<file path="src/rtl/program_launcher.sv">
// rtl/program_launcher.sv - button synchroniser, debouncer and one-shot program selector launcher
module program_launcher #(
    parameter int DEBOUNCE_CYCLES = 1000000,
    parameter int HOLD_CYCLES     = 4
) (
    input  logic        clock,
    input  logic        reset_n,
    input  logic        btn_fib,
    input  logic        btn_sort,
    input  logic        btn_save,
    input  logic        btn_load,
    output logic [31:0] program_selector,
    output logic        launch,
    output logic        busy
);

    localparam int DW = (DEBOUNCE_CYCLES > 1) ? $clog2(DEBOUNCE_CYCLES) : 1;
    localparam int HW = $clog2(HOLD_CYCLES);
    localparam logic [DW-1:0] DB_LAST   = DW'(DEBOUNCE_CYCLES - 1);
    localparam logic [HW-1:0] HOLD_LAST = HW'(HOLD_CYCLES - 1);

    localparam logic [1:0] ST_IDLE         = 2'd0;
    localparam logic [1:0] ST_HOLD         = 2'd1;
    localparam logic [1:0] ST_WAIT_RELEASE = 2'd2;

    // Bit order matches priority: bit 0 (fib) is the highest.
    logic [3:0] raw;
    logic [3:0] sync1;
    logic [3:0] sync2;
    logic [3:0] db;
    logic [3:0] db_d;
    logic [3:0] rise;
    logic [DW-1:0] db_cnt [4];

    logic [1:0]    state;
    logic [HW-1:0] hold_cnt;
    logic [2:0]    sel_q;
    logic          launch_q;
    logic [2:0]    rise_code;

    assign raw = {btn_load, btn_save, btn_sort, btn_fib};

    always_ff @(posedge clock or negedge reset_n) begin
        if (!reset_n) begin
            sync1 <= 4'b0;
            sync2 <= 4'b0;
        end else begin
            sync1 <= raw;
            sync2 <= sync1;
        end
    end

    for (genvar i = 0; i < 4; i++) begin : g_debounce
        always_ff @(posedge clock or negedge reset_n) begin
            if (!reset_n) begin
                db_cnt[i] <= '0;
                db[i]     <= 1'b0;
            end else if (sync2[i] == db[i]) begin
                db_cnt[i] <= '0;
            end else if (db_cnt[i] == DB_LAST) begin
                db[i]     <= sync2[i];
                db_cnt[i] <= '0;
            end else begin
                db_cnt[i] <= db_cnt[i] + 1'b1;
            end
        end
    end

    always_ff @(posedge clock or negedge reset_n) begin
        if (!reset_n) begin
            db_d <= 4'b0;
        end else begin
            db_d <= db;
        end
    end

    assign rise = db & ~db_d;

    always_comb begin
        rise_code = 3'd0;
        if (rise[0]) begin
            rise_code = 3'd1;
        end else if (rise[1]) begin
            rise_code = 3'd2;
        end else if (rise[2]) begin
            rise_code = 3'd3;
        end else if (rise[3]) begin
            rise_code = 3'd4;
        end
    end

    // Rises outside IDLE are dropped, so a launch needs a full debounced release first.
    always_ff @(posedge clock or negedge reset_n) begin
        if (!reset_n) begin
            state    <= ST_IDLE;
            hold_cnt <= '0;
            sel_q    <= 3'd0;
            launch_q <= 1'b0;
        end else begin
            case (state)
                ST_IDLE: begin
                    if (rise != 4'b0) begin
                        state    <= ST_HOLD;
                        sel_q    <= rise_code;
                        hold_cnt <= HOLD_LAST;
                        launch_q <= 1'b1;
                    end else begin
                        sel_q    <= 3'd0;
                        launch_q <= 1'b0;
                    end
                end
                ST_HOLD: begin
                    launch_q <= 1'b0;
                    if (hold_cnt == '0) begin
                        state <= ST_WAIT_RELEASE;
                        sel_q <= 3'd0;
                    end else begin
                        hold_cnt <= hold_cnt - 1'b1;
                    end
                end
                ST_WAIT_RELEASE: begin
                    sel_q    <= 3'd0;
                    launch_q <= 1'b0;
                    if (db == 4'b0) begin
                        state <= ST_IDLE;
                    end
                end
                default: begin
                    state    <= ST_IDLE;
                    sel_q    <= 3'd0;
                    launch_q <= 1'b0;
                end
            endcase
        end
    end

    assign program_selector = {29'b0, sel_q};
    assign launch           = launch_q;
    assign busy             = (state == ST_HOLD) || (state == ST_WAIT_RELEASE);

endmodule
</file>
<file path="config.mk">
export PLATFORM = asap7
export DESIGN_NAME = program_launcher
export DESIGN_NICKNAME = d
export VERILOG_FILES = /design/src/rtl/program_launcher.sv
export SDC_FILE = /design/constraint.sdc
export NUM_CORES = 1
export LEC_CHECK = 0
export BUFFER_PORTS_ARGS = -buffer_cell BUFx2_ASAP7_75t_R
export CORE_AREA = 1.2 1.2 10.3 15
export CORNER = TC
export CTS_CLUSTER_SIZE = 28
export DETAILED_ROUTE_END_ITERATION = 6
export DIE_AREA = 0 0 11.5 16.2
export GPL_TIMING_DRIVEN = 1
export PLACE_DENSITY = 0.79
export SKIP_LAST_GASP = 1
export SYNTH_ARGS = -nofsm -noshare
export SYNTH_HDL_FRONTEND = slang
export SYNTH_SLANG_ARGS = --single-unit
</file>
<file path="constraint.sdc">
# times in ps, capacitances in fF
create_clock -name clock -period 470 [get_ports clock]
set_input_delay 0 -clock clock [delete_from_list [all_inputs] [get_ports clock]]
set_output_delay 0 -clock clock [all_outputs]
set_load 2 [all_outputs]
</file>
## Yosys cells after proc, flatten, opt, wreduce, memory -nomap -nowiden

Cells that the tools add are included.
Widths: inputs -> output; s select.

| operators by class | value |
|---|---|
| $add $sub $neg | 5 |
| equal/unequal tests | 14 |
| mux-type cells | 24 |
| bitwise logic cells | 6 |
| reductions and logical operators | 12 |

Operators by type and width:

| kind | number |
|---|---|
| $mux 20 | 8 |
| $add 20x1->20 const B | 4 |
| $eq 20x20->1 const B | 4 |
| $mux 3 | 6 |
| $mux 2 | 5 |
| $ne 2x2->1 const B | 4 |
| $reduce_and 2->1 | 4 |
| $pmux 2 s3 | 1 |
| $pmux 3 s2 | 1 |
| $reduce_and 3->1 | 2 |
| $and 4x4->4 | 1 |
| $eq 1x1->1 | 4 |
| $logic_not 2->1 | 2 |
| $logic_not 4->1 | 1 |
| $not 1->1 | 4 |
| $not 4->4 | 1 |
| $pmux 2 s2 | 1 |
| $reduce_bool 4->1 | 1 |
| $eq 2x1->1 const B | 1 |
| $eq 2x2->1 const B | 1 |
| $mux 1 | 2 |
| $reduce_bool 2->1 | 1 |
| $sub 2x1->2 const B | 1 |
| $logic_or 1x1->1 | 1 |

| storage, ports and cells | value |
|---|---|
| register bits | 104 |
| input port bits | 6 |
| logic and storage cells | 76 |

## Logic depth before layout (Yosys ltp)

Gate-level depths: netlist of the first run.

| depth | value |
|---|---|
| depth after elaboration | 8 |
| depth in mapped cells | 7 |

## Least setup slack after synthesis of the first run

Ideal clock, no wire load.

| timing | value |
|---|---|
| path kind | register -> register |
| from | reg db_cnt[0] (netlist name) |
| to | reg db_cnt[14] (netlist name) |
| library setup time | 18.8 ps |
| data arrival time | 304.9 ps |
| setup slack | 146.3 ps |
| cell stages (with the launch flop) | 7 |
| path buffers | 1 |
| clock period less this slack | 323.7 ps |
| cell sequence | DFFASRHQNx1 -> OR5x1 -> BUFx3 -> OR4x1 -> OR4x1 -> XOR2x2 -> AND2x2 |

| on the way | value |
|---|---|
| cells in the longest elaborated chain, start to end | 3 |

RTL lines:

| element | line | RTL |
|---|---|---|
| from (decl) | 33 | `logic [DW-1:0] db_cnt [4];` |
| from (signal, indexed assignment) | 64 | `db_cnt[i] <= db_cnt[i] + 1'b1;` |
| $add 20x1->20 / $eq 20x20->1 (equally long branches) | 64, 60 |  |
| $mux 20 (*) | 60 | `end else if (db_cnt[i] == DB_LAST) begin` |
| $mux 20 (*) | 58 | `end else if (sync2[i] == db[i]) begin` |

Every way passes the cells marked *; elsewhere a longest branch is shown, timed or not.
A chain may end at the register's enable or synchronous reset.

## Final worst setup path of the first run

Ends and elaborated chain as after synthesis.

==> results by group, run 1 <==
Synthesis
  – Average size of a mapped cell: 0.1559 sq um
  – Syn. warnings: 1
  – Mapped Area: roughly 73 sq um
  – Post-synthesis async set-or-reset flop share: 100.0%
  – Synth cell types: 29
  – Cell count after synthesis: ~470
  – Post-synthesis sequential area ratio: 54.13%
  – FF+latch count, synth: 104
  – Main synth FF type: DFFASRHQNx1

Worst setup path
  – Worst Setup Path Type: reg -> reg
  – Worst setup endpoint: db_cnt[14]$_DFF_PN0_
  – CP Launch Point: db_cnt[0]$_DFF_PN0_
  – Worst EP arrival: 398 ps
  – CP required: 520 ps
  – Crit Path Max Fanout: 7
  – CP Launch Type: flip-flop
  – R2r setup slk: 122 ps
  – R2R cell count: 5
  – Reg-to-reg endpoint: db_cnt[14]$_DFF_PN0_
  – CP Capture Type: flip-flop
  – Worst r2r src: db_cnt[0]$_DFF_PN0_

Detailed routing
  – Total number of vias: 4512
  – Final wirelength: 1105 microns
  – Wire length on M2: 370 microns
  – Initial DRC Count: 166
  – DR pass1 iterations: 4
  – M3 Wirelength: 631 microns
  – Routed Antenna Nets: 0
  – DR WL M4: 71 microns
  – Drt wl/cell: 1.554 microns
  – DR vias/cell: around 6.3
  – DR top layer: M5
  – DRC viols: 0

Timing
  – Hold Slack: -2.371 ps
  – Endpoints failing setup: 0
  – Final min period: about 350 ps
  – Achievable frequency: about 2900 MHz
  – Final hold viol count: 3
  – Setup repair after global routing missed its margin: no
  – Worst-margin pin slew: 124.2 ps
  – Skew final: 5.756 ps
  – Slew Limit Fails: 0
  – Max_slew headroom: roughly three fifths
  – Final TNS setup: 0 ps
  – Setup ws final: 122.1 ps
  – Final period utilization: between 70 and 80%

Run status
  – Violated checks: hold timing
  – Outcome: finished, violations left

Die
  – I/O Pins: 40
  – Initial Utilization: approximately three fifths
  – Std-Cell Rows: 50
  – Die height: 16.20 microns
  – Die ar.: 186.3 sq um
  – Die width: 11.50 microns
  – Core ar.: 121.7 sq um

CTS
  – CTS tree: built
  – Num CTS Buffers: 9
  – H-tree depth: 3
  – Max clock buf depth: 2
  – Worst skew pair latency: 67 ps
  – Root buf cell: BUFx4
  – CTS Sinks: 104
  – Clk slew on worst S/H paths: 30 ps
  – Setup Buffers After CTS: 0

Placed design
  – Port Buffers: 10
  – DP Cell Count: 670
  – Hpwl dp: between 700 and 800 microns
  – Final Wtd Congestion: 0.5331
  – Area after DPL: 79.45 sq um
  – DP Worst Slack: 130.2 ps

Pwr
  – Leakage Power: around 52 nW
  – Logic pwr share: under 10%
  – Sw power: roughly 0.11 mW
  – Net Sw Frac: approximately a third
  – Final Power: between 0.3 and 0.4 mW
  – Pwr dens: ~3900 nW/um^2
  – Int Pwr: 0.2120 mW
  – Maximum VDD drop: 1.556 mV
  – Reg power frac: 48.5%
  – Power share of the clock group: 42.1%

GRT
  – Pin count of the biggest net entering global routing: 71
  – First-pass GRT wire length: 1932 microns
  – Total grt overflow: 0
  – Total global-route track usage: under 10%
  – Vias in the first global route: 4390

Finish
  – Fillers: 632
  – Fin util: between 60 and 70%
  – Syn-to-layout area delta: 13.91%
  – Final instance area: around 83 sq um
  – Final nets: 612
  – Share of layout cells above drive strength 1: 19.97%
  – ANT cells: 0
  – Finished Layout Cells: 711

Flow run
  – Max-Cap Viols: 0

Worst hold path
  – Worst hold-check path type: in -> async
-- cell type report --
class	instances	area (sq um)	share of cell area, %
inverter	34	1.487	1.793
multi-input combinational	288	28.91	34.85
clock buffer	12	1.239	1.494
sequential	104	39.42	47.52
tie	133	5.817	7.012
timing repair buffer	36	2.814	3.392
clock inverter	4	0.3499	0.4218
tap	100	2.916	3.515
-- how the worst min path moves through the flow --
stage	endpoint	slack [ps]	cells past startpoint
after detailed placement	sync1[3]$_DFF_PN0_	5	1
final	db_cnt[69]$_DFF_PN0_	-2	5
after CTS	db_cnt[69]$_DFF_PN0_	0.9	5
after floorplan	db[0]$_DFFE_PN0P_	-21	0
after global placement	sync1[2]$_DFF_PN0_	5	1
after global routing	db_cnt[71]$_DFF_PN0_	0.7	5
-- synth_stat cells (2+ instances only) --
cell,number,area (sq um)
AND4x1,11,1.123
OAI21x1,18,2.100
AOI22x1,2,0.2916
OA21x2,6,0.6124
AOI21x1,5,0.5832
DFFASRHQNx1,104,39.42
NOR2x1,14,1.225
AND3x2,3,0.3062
AND3x1,52,4.549
OR5x1,10,1.166
BUFx2,34,2.479
OR4x1,20,2.041
AO32x1,2,0.2333
BUFx3,5,0.4374
XNOR2x2,6,0.9623
AND2x2,18,1.575
OR3x1,27,2.362
AO21x1,3,0.2624
XOR2x2,16,2.566
OR2x2,20,1.750
NAND2x1,49,4.287
INVx1,34,1.487
XNOR2x1,2,0.3499
-- sequential cells by signal, summed over array words and instances (netlist names) --
register and cells:
hold_cnt 2, state 2, db_cnt 80, launch 1
sel_q 3, sync2 4, db 4, sync1 4
db_d 4
-- cell families after synthesis --
group,Yosys count,share of synthesized area (%)
xor+xnor,24,5.325
flops,104,54.13
compound gates,38,6.006
buf+inv,73,6.046
simple gates,226,28.37
other cells,2,0.1201
-- cell usage in the layout (no fill, tap or decap), types with 3 or more instances in the layout --
cell type / n
AND3x2: 3
TIELOx1: 29
BUFx4: 9
BUFx2: 35
TIEHIx1: 104
AO21x1: 3
XOR2x2: 16
AND4x1: 11
OA21x2: 6
NOR2x1: 14
OAI21x1: 18
AND3x1: 52
OR5x1: 10
INVx1: 34
OR3x1: 27
DFFASRHQNx1: 104
AND2x2: 18
OR4x1: 20
XNOR2x2: 6
AOI21x1: 5
OR2x2: 20
NAND2x1: 49
-- timing repair --
action                                 4_1_cts  5_1_grt
hold buffers                                25        0
setup endpoints to repair                    0        0
endpoints found under the hold margin       74        0
-- worst max-delay path, cell delays in order (launching register included) --
cell and delay (ps):
DFFASRHQNx1 80, OR5x1 76, OR4x1 63, OR4x1 53
XOR2x2 38, AND2x2 19
-- layer usage --
layer	GRT usage, %	vias up
M6	0	0
M5	2.559	0
M1	-	1695
M2	16.19	2560
M7	0	-
M4	1.564	42
M3	16.96	215
-- power by group through the flow --
| stage | Clock (mW) | Sequential (mW) | Combinational (mW) |
|---|---|---|---|
| 6_report | 0.136 | 0.156 | 0.0302 |
| 5_1_grt | 0.144 | 0.157 | 0.0325 |
| 4_1_cts | 0.137 | 0.156 | 0.0296 |
| 3_5_place_dp | 0 | 0.162 | 0.0258 |
| 3_3_place_gp | 0 | 0.161 | 0.0255 |
| 2_1_floorplan | 0 | 0.161 | 0.0232 |
(Power assumes the default switching activity.)
==> run 2, diff against run 1 <==
Clock period 470 ps to 350 ps, I/O delays scaled along.
==> run 2 against run 1 <==
Effect of this change: clock power up 40%; worst hold slack gained 5.2 ps; setup slack got worse by 100 ps; die area unchanged; largest cell class unchanged; global-route usage barely moved; clock skew fell by 0.60 ps; via count grew 1.5%; the run now ends clean.
==> results by group, run 2 (synthesized netlist as in run 1, its figures left out) <==
CTS
  – Num CTS Buffers: 9 (unchanged)
  – Root buf cell: BUFx4 (unchanged)
  – Worst skew pair latency: 66 ps (was 67 ps)
  – H-tree depth: 3 (unchanged)
  – CTS Sinks: 104 (unchanged)
  – Setup Buffers After CTS: 0 (unchanged)
  – Max clock buf depth: 2 (unchanged)
  – Clk slew on worst S/H paths: 30 ps (about the same)
  – CTS tree: built (unchanged)

Timing
  – Skew final: 5.157 ps (was 5.756 ps)
  – Worst-margin pin slew: 96.66 ps (was 124.2 ps)
  – Final min period: 328.1 ps (was 347.9 ps)
  – Final period utilization: 93.74% (was 74.02%)
  – Max_slew headroom: 69.79% (was 61.19%)
  – Endpoints failing setup: 0 (unchanged)
  – Setup ws final: 21.91 ps (was 122.1 ps)
  – Slew Limit Fails: 0 (unchanged)
  – Setup repair after global routing missed its margin: no (unchanged)
  – Final hold viol count: 0 (was 3)
  – Achievable frequency: 3048 MHz (was 2875 MHz)
  – Final TNS setup: 0 ps (unchanged)

Worst hold path
  – Worst hold-check path type: in -> async (unchanged)

Pwr
  – Net Sw Frac: 33.38% (was 34.21%)
  – Leakage Power: 53.28 nW (was 52.17 nW)
  – Power share of the clock group: 43.0% (was 42.1%)
  – Pwr dens: 5285 nW/um^2 (was 3886 nW/um^2)
  – Sw power: 0.1474 mW (was 0.1103 mW)
  – Int Pwr: 0.2941 mW (was 0.2120 mW)
  – Logic pwr share: 9.6% (was 9.4%)
  – Maximum VDD drop: 3.342 mV (was 1.556 mV)
  – Reg power frac: 47.4% (was 48.5%)
  – Final Power: 0.4415 mW (was 0.3224 mW)

Detailed routing
  – DR WL M4: 84 microns (was 71 microns)
  – M3 Wirelength: 667 microns (was 631 microns)
  – Total number of vias: 4578 (was 4512)
  – DR top layer: M5 (unchanged)
  – Drt wl/cell: 1.619 microns (was 1.554 microns)
  – DR pass1 iterations: 2 (was 4)
  – DR vias/cell: 6.385 (was 6.346)
  – DRC viols: 0 (unchanged)
  – Initial DRC Count: 161 (was 166)
  – Final wirelength: 1161 microns (was 1105 microns)
  – Routed Antenna Nets: 0 (unchanged)
  – Wire length on M2: 375 microns (was 370 microns)

Placed design
  – DP Cell Count: 677 (was 670)
  – Hpwl dp: 815.4 microns (was 780.7 microns)
  – Port Buffers: 10 (unchanged)
  – Final Wtd Congestion: 0.5664 (was 0.5331)
  – Area after DPL: 80.00 sq um (was 79.45 sq um)
  – DP Worst Slack: 29.82 ps (was 130.2 ps)

Worst setup path
  – CP Capture Type: flip-flop (unchanged)
  – Worst EP arrival: 377 ps (was 398 ps)
  – CP Launch Type: flip-flop (unchanged)
  – Worst Setup Path Type: reg -> reg (unchanged)
  – Crit Path Max Fanout: 11 (was 7)
  – CP required: 399 ps (was 520 ps)

Finish
  – Finished Layout Cells: 717 (was 711)
  – Final nets: 618 (was 612)
  – Most frequent cells in the layout: DFFASRHQNx1 (104), TIEHIx1 (104), AND3x1 (52) (unchanged)
  – ANT cells: 0 (unchanged)
  – FF/Latch Area: 39.42 sq um (unchanged)
  – Final instance area: 83.54 sq um (was 82.96 sq um)
  – Max reg flops: 80 (unchanged)
  – Area of the multi-input gates: 28.91 sq um (unchanged)
  – Fillers: 661 (was 632)
  – Share of layout cells above drive strength 1: 20.75% (was 19.97%)
  – Top reg by flops: db_cnt (unchanged)
  – Syn-to-layout area delta: 14.71% (was 13.91%)

Run status
  – Outcome: finished, final reports clean (was finished, violations left)

Die
  – Die width: 11.50 microns (unchanged)
  – Std-Cell Rows: 50 (unchanged)
  – Core ar.: 121.7 sq um (unchanged)
  – Die height: 16.20 microns (unchanged)
  – Die ar.: 186.3 sq um (unchanged)
  – Initial Utilization: 59.82% (unchanged)
  – I/O Pins: 40 (unchanged)

GRT
  – Total global-route track usage: 7.625% (was 7.658%)
  – Vias in the first global route: 4328 (was 4390)
  – Pin count of the biggest net entering global routing: 59 (was 71)
  – First-pass GRT wire length: 1917 microns (was 1932 microns)
  – Total grt overflow: 0 (unchanged)

Flow run
  – Max-Cap Viols: 0 (unchanged)
## run 2: changes by cell type in the layout (fill, tap and decap cells not counted)
cell / change
BUFx3: +8
BUFx2: -2
BUFx10: +1
BUFx6f: -1
INVx3: +1
INVx5: -1
## run 2: repair_timing
item | 4_1_cts | 5_1_grt
hold buffers | 24 | 0
setup endpoints to repair | 0 | 0
endpoints found under the hold margin | 62 | 0
## run 2: final cells by class
| cell class | instances | area share, % |
|---|---|---|
| Tie cell | 133 | 6.963 |
| Timing Repair Buffer | 42 | 3.944 |
| Clock buffer | 12 | 1.640 |
| Clock inverter | 4 | 0.3839 |
| Sequential cell | 104 | 47.19 |
| Inverter | 34 | 1.780 |
| Tap cell | 100 | 3.490 |
| Multi-Input combinational cell | 288 | 34.61 |
## run 2: worst paths after layout
kind	end	from	cells after the start	slack, ps
worst min register to register	sync2[2]$_DFF_PN0_	sync1[2]$_DFF_PN0_	1	45
worst min-delay path	db_cnt[70]$_DFF_PN0_	reset_n	5	3
max in group asynchronous	db_cnt[28]$_DFF_PN0_	reset_n	5	305
worst max register to register	db_cnt[39]$_DFF_PN0_	db_cnt[20]$_DFF_PN0_	5	22
min in group clock	sync1[1]$_DFF_PN0_	btn_sort	6	16
worst max-delay path	db_cnt[39]$_DFF_PN0_	db_cnt[20]$_DFF_PN0_	5	22
## run 2: layer usage
metal / up-vias / GRT usage [%]
M1: 1707 / -
M2: 2600 / 15.44
M3: 234 / 17.46
M4: 37 / 1.712
M5: 0 / 2.342
M6: 0 / 0
M7: - / 0
## run 2: worst max-delay path, stage by stage, from the launching register on
cell and delay, ps:
DFFASRHQNx1 81, OR5x1 51, OR5x1 79, OR3x1 45
XOR2x2 35, AND2x2 19
## run 2: power by group through the flow
| stage | clock network [mW] | logic [mW] | registers [mW] |
|---|---|---|---|
| 2_1_floorplan | 0 | 0.0311 | 0.216 |
| 3_3_place_gp | 0 | 0.0363 | 0.216 |
| 3_5_place_dp | 0 | 0.0367 | 0.216 |
| 4_1_cts | 0.192 | 0.0417 | 0.209 |
| 5_1_grt | 0.202 | 0.0454 | 0.209 |
| 6_report | 0.190 | 0.0426 | 0.209 |
## run 2: stage by stage
stage | util (%) | hold slack, ps
detailed placement | 65.71 | 5.480
CTS | 68.62 | 2.797
global route | 68.62 | 0.5195
finish | 68.62 | 2.800
floorplan | - | -21.16
global placement | 65.71 | 5.435
